===== config.mk =====
export PLATFORM = ihp-sg13g2
export DESIGN_NAME = mem_access_unit
export DESIGN_NICKNAME = d
export VERILOG_FILES = /design/src/rtl/mem_access_pkg.sv /design/src/rtl/mem_access_unit_lane_align.sv /design/src/rtl/mem_access_unit.sv
export SDC_FILE = /design/constraint.sdc
export NUM_CORES = 1
export LEC_CHECK = 0
export ABC_AREA = 1
export ABC_CLOCK_PERIOD_IN_PS = 1800
export BUFFER_PORTS_ARGS = -buffer_cell sg13g2_buf_2
export CAP_MARGIN = 15
export CORE_UTILIZATION = 55
export CTS_BUF_LIST = sg13g2_buf_2
export DETAILED_ROUTE_END_ITERATION = 8
export PLACE_DENSITY = 0.81
export SETUP_SLACK_MARGIN = 0.5
export SLEW_MARGIN = 20
export SYNTH_ARGS = -nofsm -noshare
export SYNTH_HDL_FRONTEND = slang
export SYNTH_SLANG_ARGS = --single-unit

===== constraint.sdc =====
create_clock -name clk_i -period 1.8 [get_ports clk_i]
set_input_delay 0.09 -clock clk_i [delete_from_list [all_inputs] [get_ports clk_i]]
set_output_delay 0.09 -clock clk_i [all_outputs]
set_load 0.01 [all_outputs]

===== src/rtl/mem_access_pkg.sv =====
// ============================================================================
// Module      : mem_access_pkg
// Description : Shared size encodings, FSM state type and alignment check
//               for the load/store unit.
// Revision    : 1.0 - initial release
// ============================================================================
`default_nettype none

package mem_access_pkg;

  // Data word width; the lane logic assumes four byte lanes.
  localparam int WORD_W = 32;

  // Request size encodings (2'b11 is illegal).
  localparam logic [1:0] SZ_BYTE = 2'b00;
  localparam logic [1:0] SZ_HALF = 2'b01;
  localparam logic [1:0] SZ_WORD = 2'b10;

  typedef enum logic [2:0] {
    ST_IDLE = 3'd0,
    ST_RD   = 3'd1,
    ST_WR   = 3'd2,
    ST_ERR  = 3'd3,
    ST_RESP = 3'd4
  } state_e;

  // True when the request cannot be served as a single aligned access.
  function automatic logic is_misaligned(input logic [1:0] size,
                                         input logic [1:0] addr_lo);
    return (size == 2'b11) ||
           ((size == SZ_HALF) && addr_lo[0]) ||
           ((size == SZ_WORD) && (addr_lo != 2'b00));
  endfunction

endpackage

`default_nettype wire


===== src/rtl/mem_access_unit_lane_align.sv =====
// ============================================================================
// Module      : mem_lane_align
// Description : Combinational byte-lane steering. Extracts and extends a
//               load value from a memory word, and merges store data into
//               the lanes of a captured word.
// Revision    : 1.0 - initial release
// ============================================================================
`default_nettype none

module mem_lane_align
  import mem_access_pkg::*;
(
  input  logic [WORD_W-1:0] word_i,
  input  logic [1:0]        addr_i,
  input  logic [1:0]        size_i,
  input  logic              unsigned_i,
  input  logic [WORD_W-1:0] wdata_i,
  output logic [WORD_W-1:0] load_o,
  output logic [WORD_W-1:0] merged_o
);

  logic [7:0]  byte_sel;
  logic [15:0] half_sel;

  // Lane selection for loads and lane replacement for stores.
  always_comb begin
    byte_sel = word_i[{addr_i, 3'b000} +: 8];
    half_sel = word_i[{addr_i[1], 4'b0000} +: 16];
    load_o   = '0;
    merged_o = word_i;
    case (size_i)
      SZ_BYTE: begin
        load_o = unsigned_i ? {24'h0, byte_sel} : {{24{byte_sel[7]}}, byte_sel};
        merged_o[{addr_i, 3'b000} +: 8] = wdata_i[7:0];
      end
      SZ_HALF: begin
        load_o = unsigned_i ? {16'h0, half_sel} : {{16{half_sel[15]}}, half_sel};
        merged_o[{addr_i[1], 4'b0000} +: 16] = wdata_i[15:0];
      end
      SZ_WORD: begin
        load_o   = word_i;
        merged_o = wdata_i;
      end
      default: begin
        load_o   = '0;
        merged_o = word_i;
      end
    endcase
  end

endmodule

`default_nettype wire


===== src/rtl/mem_access_unit.sv =====
// ============================================================================
// Module      : mem_access_unit
// Description : Initiator-side load/store unit. Accepts CPU requests over a
//               valid/ready handshake, issues aligned whole-word accesses,
//               performs read-modify-write for sub-word stores and flags
//               misaligned or illegal requests without touching memory.
// Revision    : 1.0 - initial release
// ============================================================================
`default_nettype none

module mem_access_unit
  import mem_access_pkg::*;
#(
  parameter int ADDR_W = 32,
  parameter int DATA_W = WORD_W
) (
  input  logic              clk_i,
  input  logic              rst_i,
  input  logic              req_valid_i,
  output logic              req_ready_o,
  input  logic              req_write_i,
  input  logic [1:0]        req_size_i,
  input  logic              req_unsigned_i,
  input  logic [ADDR_W-1:0] req_addr_i,
  input  logic [DATA_W-1:0] req_wdata_i,
  output logic              resp_valid_o,
  output logic [DATA_W-1:0] resp_rdata_o,
  output logic              misalign_o,
  output logic [ADDR_W-1:0] mem_addr_o,
  output logic              mem_read_o,
  output logic              mem_write_o,
  output logic [DATA_W-1:0] mem_wdata_o,
  input  logic [DATA_W-1:0] mem_rdata_i
);

  state_e            state_q, state_d;
  logic              write_q, write_d;
  logic [1:0]        size_q, size_d;
  logic              unsigned_q, unsigned_d;
  logic [ADDR_W-1:0] addr_q, addr_d;
  logic [DATA_W-1:0] wdata_q, wdata_d;
  logic [DATA_W-1:0] word_q, word_d;
  logic [DATA_W-1:0] rdata_q, rdata_d;
  logic              misalign_q, misalign_d;

  logic [DATA_W-1:0] align_word;
  logic [DATA_W-1:0] load_val;
  logic [DATA_W-1:0] merged_val;

  // Loads extract straight from the live read data; stores merge into the
  // word captured during the read phase.
  assign align_word = (state_q == ST_RD) ? mem_rdata_i : word_q;

  mem_lane_align u_lane_align (
    .word_i     (align_word),
    .addr_i     (addr_q[1:0]),
    .size_i     (size_q),
    .unsigned_i (unsigned_q),
    .wdata_i    (wdata_q),
    .load_o     (load_val),
    .merged_o   (merged_val)
  );

  // Strobes are gated with reset so an aborted transaction never writes.
  assign req_ready_o  = (state_q == ST_IDLE);
  assign resp_valid_o = (state_q == ST_RESP) && rst_i;
  assign mem_read_o   = (state_q == ST_RD) && rst_i;
  assign mem_write_o  = (state_q == ST_WR) && rst_i;
  assign mem_wdata_o  = mem_write_o ? merged_val : '0;
  assign mem_addr_o   = {addr_q[ADDR_W-1:2], 2'b00};
  assign resp_rdata_o = rdata_q;
  assign misalign_o   = misalign_q;

  // Next-state and datapath-capture logic.
  always_comb begin
    state_d    = state_q;
    write_d    = write_q;
    size_d     = size_q;
    unsigned_d = unsigned_q;
    addr_d     = addr_q;
    wdata_d    = wdata_q;
    word_d     = word_q;
    rdata_d    = rdata_q;
    misalign_d = misalign_q;
    case (state_q)
      ST_IDLE: begin
        if (req_valid_i) begin
          write_d    = req_write_i;
          size_d     = req_size_i;
          unsigned_d = req_unsigned_i;
          addr_d     = req_addr_i;
          wdata_d    = req_wdata_i;
          if (is_misaligned(req_size_i, req_addr_i[1:0])) begin
            state_d = ST_ERR;
          end else if (req_write_i && (req_size_i == SZ_WORD)) begin
            state_d = ST_WR;
          end else begin
            state_d = ST_RD;
          end
        end
      end
      ST_RD: begin
        word_d = mem_rdata_i;
        if (write_q) begin
          state_d = ST_WR;
        end else begin
          rdata_d    = load_val;
          misalign_d = 1'b0;
          state_d    = ST_RESP;
        end
      end
      ST_WR: begin
        rdata_d    = '0;
        misalign_d = 1'b0;
        state_d    = ST_RESP;
      end
      ST_ERR: begin
        rdata_d    = '0;
        misalign_d = 1'b1;
        state_d    = ST_RESP;
      end
      ST_RESP: begin
        state_d = ST_IDLE;
      end
      default: begin
        state_d = ST_IDLE;
      end
    endcase
  end

  // State and datapath registers with synchronous active-low reset.
  always_ff @(posedge clk_i) begin
    if (!rst_i) begin
      state_q    <= ST_IDLE;
      write_q    <= 1'b0;
      size_q     <= SZ_BYTE;
      unsigned_q <= 1'b0;
      addr_q     <= '0;
      wdata_q    <= '0;
      word_q     <= '0;
      rdata_q    <= '0;
      misalign_q <= 1'b0;
    end else begin
      state_q    <= state_d;
      write_q    <= write_d;
      size_q     <= size_d;
      unsigned_q <= unsigned_d;
      addr_q     <= addr_d;
      wdata_q    <= wdata_d;
      word_q     <= word_d;
      rdata_q    <= rdata_d;
      misalign_q <= misalign_d;
    end
  end

endmodule

`default_nettype wire


; Word level (Yosys, flattened, before mapping)
; Cells that the tools add are included.
[classes]
n_addsub = 2
n_eq_ne = 11
shifts = 6
muxes = 17
reduce_logical = 17
[ops]
columns = operator, count
row1 = 32-bit case mux with 3 select lines, 2
row2 = 32-bit two-way mux, 5
row3 = 32-bit bitwise mux, 2
row4 = 32-bit case mux with 2 select lines, 1
row5 = "16-bit by 7-bit variable shift with 32-bit output, first input constant", 1
row6 = "8-bit by 7-bit variable shift with 32-bit output, first input constant", 1
row7 = 16-bit by 7-bit variable part select with 32-bit output, 1
row8 = 32-bit by 6-bit variable part select with 16-bit output, 1
row9 = 32-bit by 6-bit variable part select with 8-bit output, 1
row10 = 8-bit by 7-bit variable part select with 32-bit output, 1
row11 = 5-bit negation with 7-bit output, 2
row12 = 3-bit case mux with 3 select lines, 1
row13 = "2-bit equality test, second input constant", 3
row14 = "3-bit by 2-bit equality test with 1-bit output, second input constant", 2
row15 = 1-bit logical AND, 6
row16 = 3-bit two-way mux, 2
row17 = 2-bit AND reduction, 3
row18 = "2-bit by 1-bit equality test with 1-bit output, second input constant", 2
row19 = 2-bit two-way mux, 2
row20 = "2-bit inequality test, second input constant", 2
row21 = 2-bit nonzero test, 2
row22 = "3-bit by 1-bit equality test with 1-bit output, second input constant", 1
row23 = "3-bit equality test, second input constant", 1
row24 = 3-bit logical NOT, 1
row25 = 6 further kinds, 7
[totals]
ff_bits = 136
inputBits = 103
out_inout_bits = 101
word_cells = 62

; Longest topological paths before layout
[logic_depth]
ltp_word = 7
ltp_mapped = 16
depth_no_buf = 11

; Hierarchy
; Synthesis repeated with hierarchy kept, for this count alone.
[hier_totals]
hier_cells = 997
area_unflattened_um2 = 14374.6
[by_module_without_submodules]
columns = mod, instances, cells_each, area_per_inst_um2, seq_area_each_um2
row1 = mem_access_unit, 1, 752, 12287.1, 6662.5
row2 = mem_lane_align, 1, 245, 2087.5, 0.0

; Worst setup path before layout
; No wires, ideal clock.
[synth_timing]
path_type = flip-flop to flip-flop
startpoint = register state_q[1]
endpoint = register rdata_q[16], in the netlist resp_rdata_o[16]
setup_time_ns = 0.127
arrival_time_ns = 1.144
required_ns = 1.673
path_slack_ns = 0.529
path_stages_with_launch = 17
path_buffers = 5
synth_period_minus_slack_ns = 1.271
path_cell_list = dfrbpq_1 > buf_8 > inv_4 > nand3_1 > buf_2 > buf_4 > nand2b_2 > nand2_2 > nor2_2 > nor2_2 > nand2_2 > nand3_1 > buf_8 > buf_16 > nand3_1 > nand2_1 > a21oi_2
[synth_via]
elab_chain_len = 7
word_cells_on_any_way = 15
classes_between = eq/ne: 4 / shift: 2 / mux: 6 / reduce/logical: 3
[synth_rtl]
columns = item, line
row1 = from (decl), mem_access_unit.sv:36  ; state_e state_q, state_d;
row2 = from (signal assigned), mem_access_unit.sv:144  ; state_q <= state_d;
row3 = 3-bit by 1-bit equality test with 1-bit output, "mem_access_unit.sv:52, mem_access_unit.sv:85"
row4 = 32-bit two-way mux, n/a
row5 = 32-bit by 6-bit variable part select with 16-bit output or 32-bit by 6-bit variable part select with 8-bit output (tied branches), "mem_access_unit_lane_align.sv:28, mem_access_unit_lane_align.sv:27"
row6 = 32-bit two-way mux (on tied branches), "mem_access_unit_lane_align.sv:37, mem_access_unit_lane_align.sv:33"
row7 = 32-bit case mux with 3 select lines, mem_access_unit_lane_align.sv:31  ; case (size_i)
row8 = 32-bit two-way mux, mem_access_unit.sv:104  ; if (write_q) begin
row9 = 32-bit case mux with 2 select lines, mem_access_unit.sv:85  ; case (state_q)
row10 = to (signal assigned), mem_access_unit.sv:151  ; rdata_q <= rdata_d;
row11 = to (decl), mem_access_unit.sv:43  ; logic [DATA_W-1:0] rdata_q, rdata_d;
; Parallel ways exist; a longest one is shown, timed or not. The select of a mux whose other input is x is not followed.
; A chain may end at the register's enable or synchronous reset.

; Final worst setup path
[layout_timing]
startpoint = register state_q[0]
endpoint = register rdata_q[5], in the netlist resp_rdata_o[5]
; The elaborated chain is that of the path after synthesis.

==> key figures <==
STA
  • Max Transition Viols Final: 0
  • RSZ-0062 raised after global routing: yes
  • Highest clock rate: between 0.5 and 0.6 GHz
  • Final min period: about 1800 ps
  • Final setup fails: 4
  • Period utilisation layout: 101%
  • Worst slew pin tran: between 200 and 300 ps
  • Relative slew slack: 89.2%
  • Pins over their fanout limit: 1
  • Clk_skew: roughly 44 ps
  • Final Hold Viols: 0
  • Final worst setup slack: -25.8 ps

Cells and area
  • Synth-to-Final Area Change: 46.9%
  • Antenna cells: 0
  • Fraction of layout instances using a drive strength above 1: a little over 30%
  • Filler cell count: approximately 770
  • NumNets Final: roughly 1600
  • Final Util: a little over four fifths

Detailed routing
  • DR WL/cell: 27.4 um
  • Vias post-DR: between 8000 and 9000
  • # DRC: 0
  • Routed Wire Length: 41.7 mm
  • Avg Vias per Cell: 5.87
  • Initial DRT Pass Iterations: 6
  • Initial detailed-routing violation count: 711
  • Routed Antenna Nets: 0

Power and ir drop
  • PwrDens: ~400 mW/mm2
  • Pleak: about 430 nW
  • Tot Pwr: slightly below 8 mW
  • Worst VDD drop: ~13 mV

Synth
  • Mapped cell area: about 0.013 mm2
  • Mapped Cells: 922
  • Number of synthesized register bits: approximately 140
  • Yosys top cell area share: about 50%
  • Sequential element share of the synthesized area: between 40% and 50%
  • Syn avg cell area: 14.5 um2
  • Synth area leaders: dfrbpq_1 (50%), o21ai_1 (8.4%), a21oi_1 (8.1%)
  • Synth area leader: dfrbpq_1
  • Ys Warns: 1
  • Yosys cell types: 28

Worst setup path
  • Startpoint types: flop
  • CP delay by family, top: buffers and inverters
  • Kind of critical path: reg -> reg
  • Critical Path Fanout Max: 4
  • CP arrival: between 2000 and 2500 ps
  • Crit path buffers/inverters: 11
  • CP cell instances: nand3_1 > buf_2 > buf_2 > buf_8 > buf_8 > o21ai_1 > inv_2 > buf_1 > buf_1 > buf_1 > buf_1 > buf_1 > buf_2 > a22oi_1 > o21ai_1 > nand2_1 > a21oi_2
  • Slowest cell on the critical path: dfrbpq_2
  • Worst path most repeated cell: buf_1
  • CP peak stage delay: ~230 ps
  • Crit path capture type: flop
  • Critical Path RT: 2140 ps

Floorplan
  • Placeable Area: around 0.024 mm2
  • Total die area: roughly 0.036 mm2
  • Chip width: roughly 190 um
  • # Taps: 0
  • # IOs: ~200
  • Row count: 40
  • DIE HEIGHT: 191 um
  • Starting Density: 56.9%

CTS
  • H-tree levels: 5
  • CTS Buffer Depth: 3
  • Clk root buf: buf_2
  • Total CTS buffers: slightly below 50
  • Clock Pin Slew Worst Setup and Hold Paths: 60 ps
  • CTS sink cnt: around 140
  • Clock Latency Late Sink: ~470 ps
  • CTS tree: built

Global routing
  • GR Layer Usage Metal2: between 30% and 40%
  • All-layer global routing usage: 14.3%
  • First-pass GRT wire length: between 50 and 60 mm
  • Largest net degree at the start of global routing: 17
  • Total global routing overflow: 0
  • Global Route Metal4 Usage: under 10%
  • Most used routing layer: Metal2
  • Metal3 Usage GRT: between 20% and 30%
  • Initial antenna violation count: 0
  • Number of global-route vias before repair: 8383

Placed design
  • PortBufs: ~200
  • Final HPWL DP: ~26 mm
  • Gpl congestion: 0.591

Outcome
  • Failing checks: max-fanout violations, negative setup slack
  • Status: finished, violations left

Worst hold path
  • Hold Crit Class: in -> reg

Flow run
  • Max-cap violations: 0
[path summary, 6_finish.rpt]
kind                                         startpoint  cells after the start                            to  slack [ps]
worst max-delay path            state_q[0]$_SDFFE_PN0P_                     17  resp_rdata_o[5]$_SDFFE_PN0P_         -30
worst max register to register  state_q[0]$_SDFFE_PN0P_                     17  resp_rdata_o[5]$_SDFFE_PN0P_         -30
worst min-delay path                    mem_rdata_i[21]                      5         word_q[21]$_SDFF_PN0_          60
worst min register to register  addr_q[31]$_SDFFE_PN0P_                      2       addr_q[31]$_SDFFE_PN0P_         290
[state kept, by name (all words and copies together), names as in the netlist]
signal        flops
unsigned_q        1
wdata_q          32
misalign_o        1
state_q           3
write_q           1
size_q            2
addr_q           32
word_q           32
resp_rdata_o     32
[cells in the final DEF, fill, tap and decap left out, types with 5 or more instances in the layout]
master         synthesis  layout
a21oi_1              120      86
a21oi_2               14      48
a221oi_1               7       7
a22oi_1               36      36
and2_1                10      10
buf_1                 81     140
buf_2                 11     306
buf_4                  4       5
buf_8                  5      21
dfrbpq_1             136     130
dfrbpq_2               0       6
dlygate4sd3_1          0      91
inv_1                114     104
inv_2                  0      12
inv_4                  1       7
nand2_1              125      92
nand2_2                8      41
nand2b_1              25      25
nand3_1               29      29
nor2_1                45      42
nor2_2                 6       9
nor3_1                 8       7
o21ai_1              124     124
tiehi                  1     136
[cell families after synthesis]
logic type / Yosys count / synth area share, %
compound gates: 301 / 21.8
flops: 136 / 49.8
other cells: 2 / 0.109
buf+inv: 219 / 12.2
simple gates: 263 / 16.0
mux: 1 / 0.149
[metrics by stage]
step | setup WS, ps | cells | cell area (um2) | TNS [ps] | hold WS (ps)
6_report | -25.8 | 1525 | 19600 | -74.8 | 56.5
5_1_grt | -145 | 1525 | 19600 | -2680 | 15.9
4_1_cts | 133 | 1498 | 19300 | 0 | 0.171
3_5_place_dp | 146 | 1252 | 15900 | 0 | 277
3_3_place_gp | 222 | 1252 | 15900 | 0 | 274
2_1_floorplan | 529 | 1058 | 14400 | 0 | 230
[Yosys cell counts, drive strengths merged]
master	n
nor2	51
inv	115
a21oi	134
nor2b	1
nor4	1
nand2b	29
mux2	1
a22oi	36
buf	104
and2	10
nand2	133
dfrbpq	136
a221oi	7
o21ai	124
tiehi	1
tielo	1
nand3	29
nor3	9
[area by class of cell]
| cell class | count | area, um2 | share of cell area, % |
|---|---|---|---|
| sequential | 136 | 6670 | 34.0 |
| inverter | 115 | 686 | 3.49 |
| clock inverter | 8 | 43.5 | 0.222 |
| timing repair buffer | 514 | 5400 | 27.5 |
| clock buffer | 49 | 445 | 2.26 |
| tie | 138 | 1000 | 5.10 |
| multi-input combinational | 565 | 5400 | 27.5 |
[per-layer routing]
| layer | vias up | wire [um] |
|---|---|---|
| Metal5 | - | 187 |
| Metal4 | 30 | 5070 |
| Metal3 | 683 | 16400 |
| Metal2 | 4071 | 20100 |
| Metal1 | 4168 | - |
[what timing repair did]
item	in CTS	in global routing
endpoints found under the setup margin	136	136
hold buffers	89	2
setup buffers	100	25
pin swaps	51	30
hold endpoints to repair	85	2
gates resized for setup	157	46
[where the power goes]
group / total [mW] / switching [mW] / internal [mW]
sequential: 4.56 / 0.118 / 4.44
combinational: 1.91 / 1.10 / 0.806
clock: 1.35 / 0.798 / 0.549
[worst reg2reg max path, delay by kind of cell, from the launching register on]
family	cells	stage delay (ps)
flip-flops	1	230
AO/OA/AOI/OAI	4	400
AND/OR/NAND/NOR	2	210
buffers and inverters	11	870
Note: power is estimated with default switching activity, not from simulation.
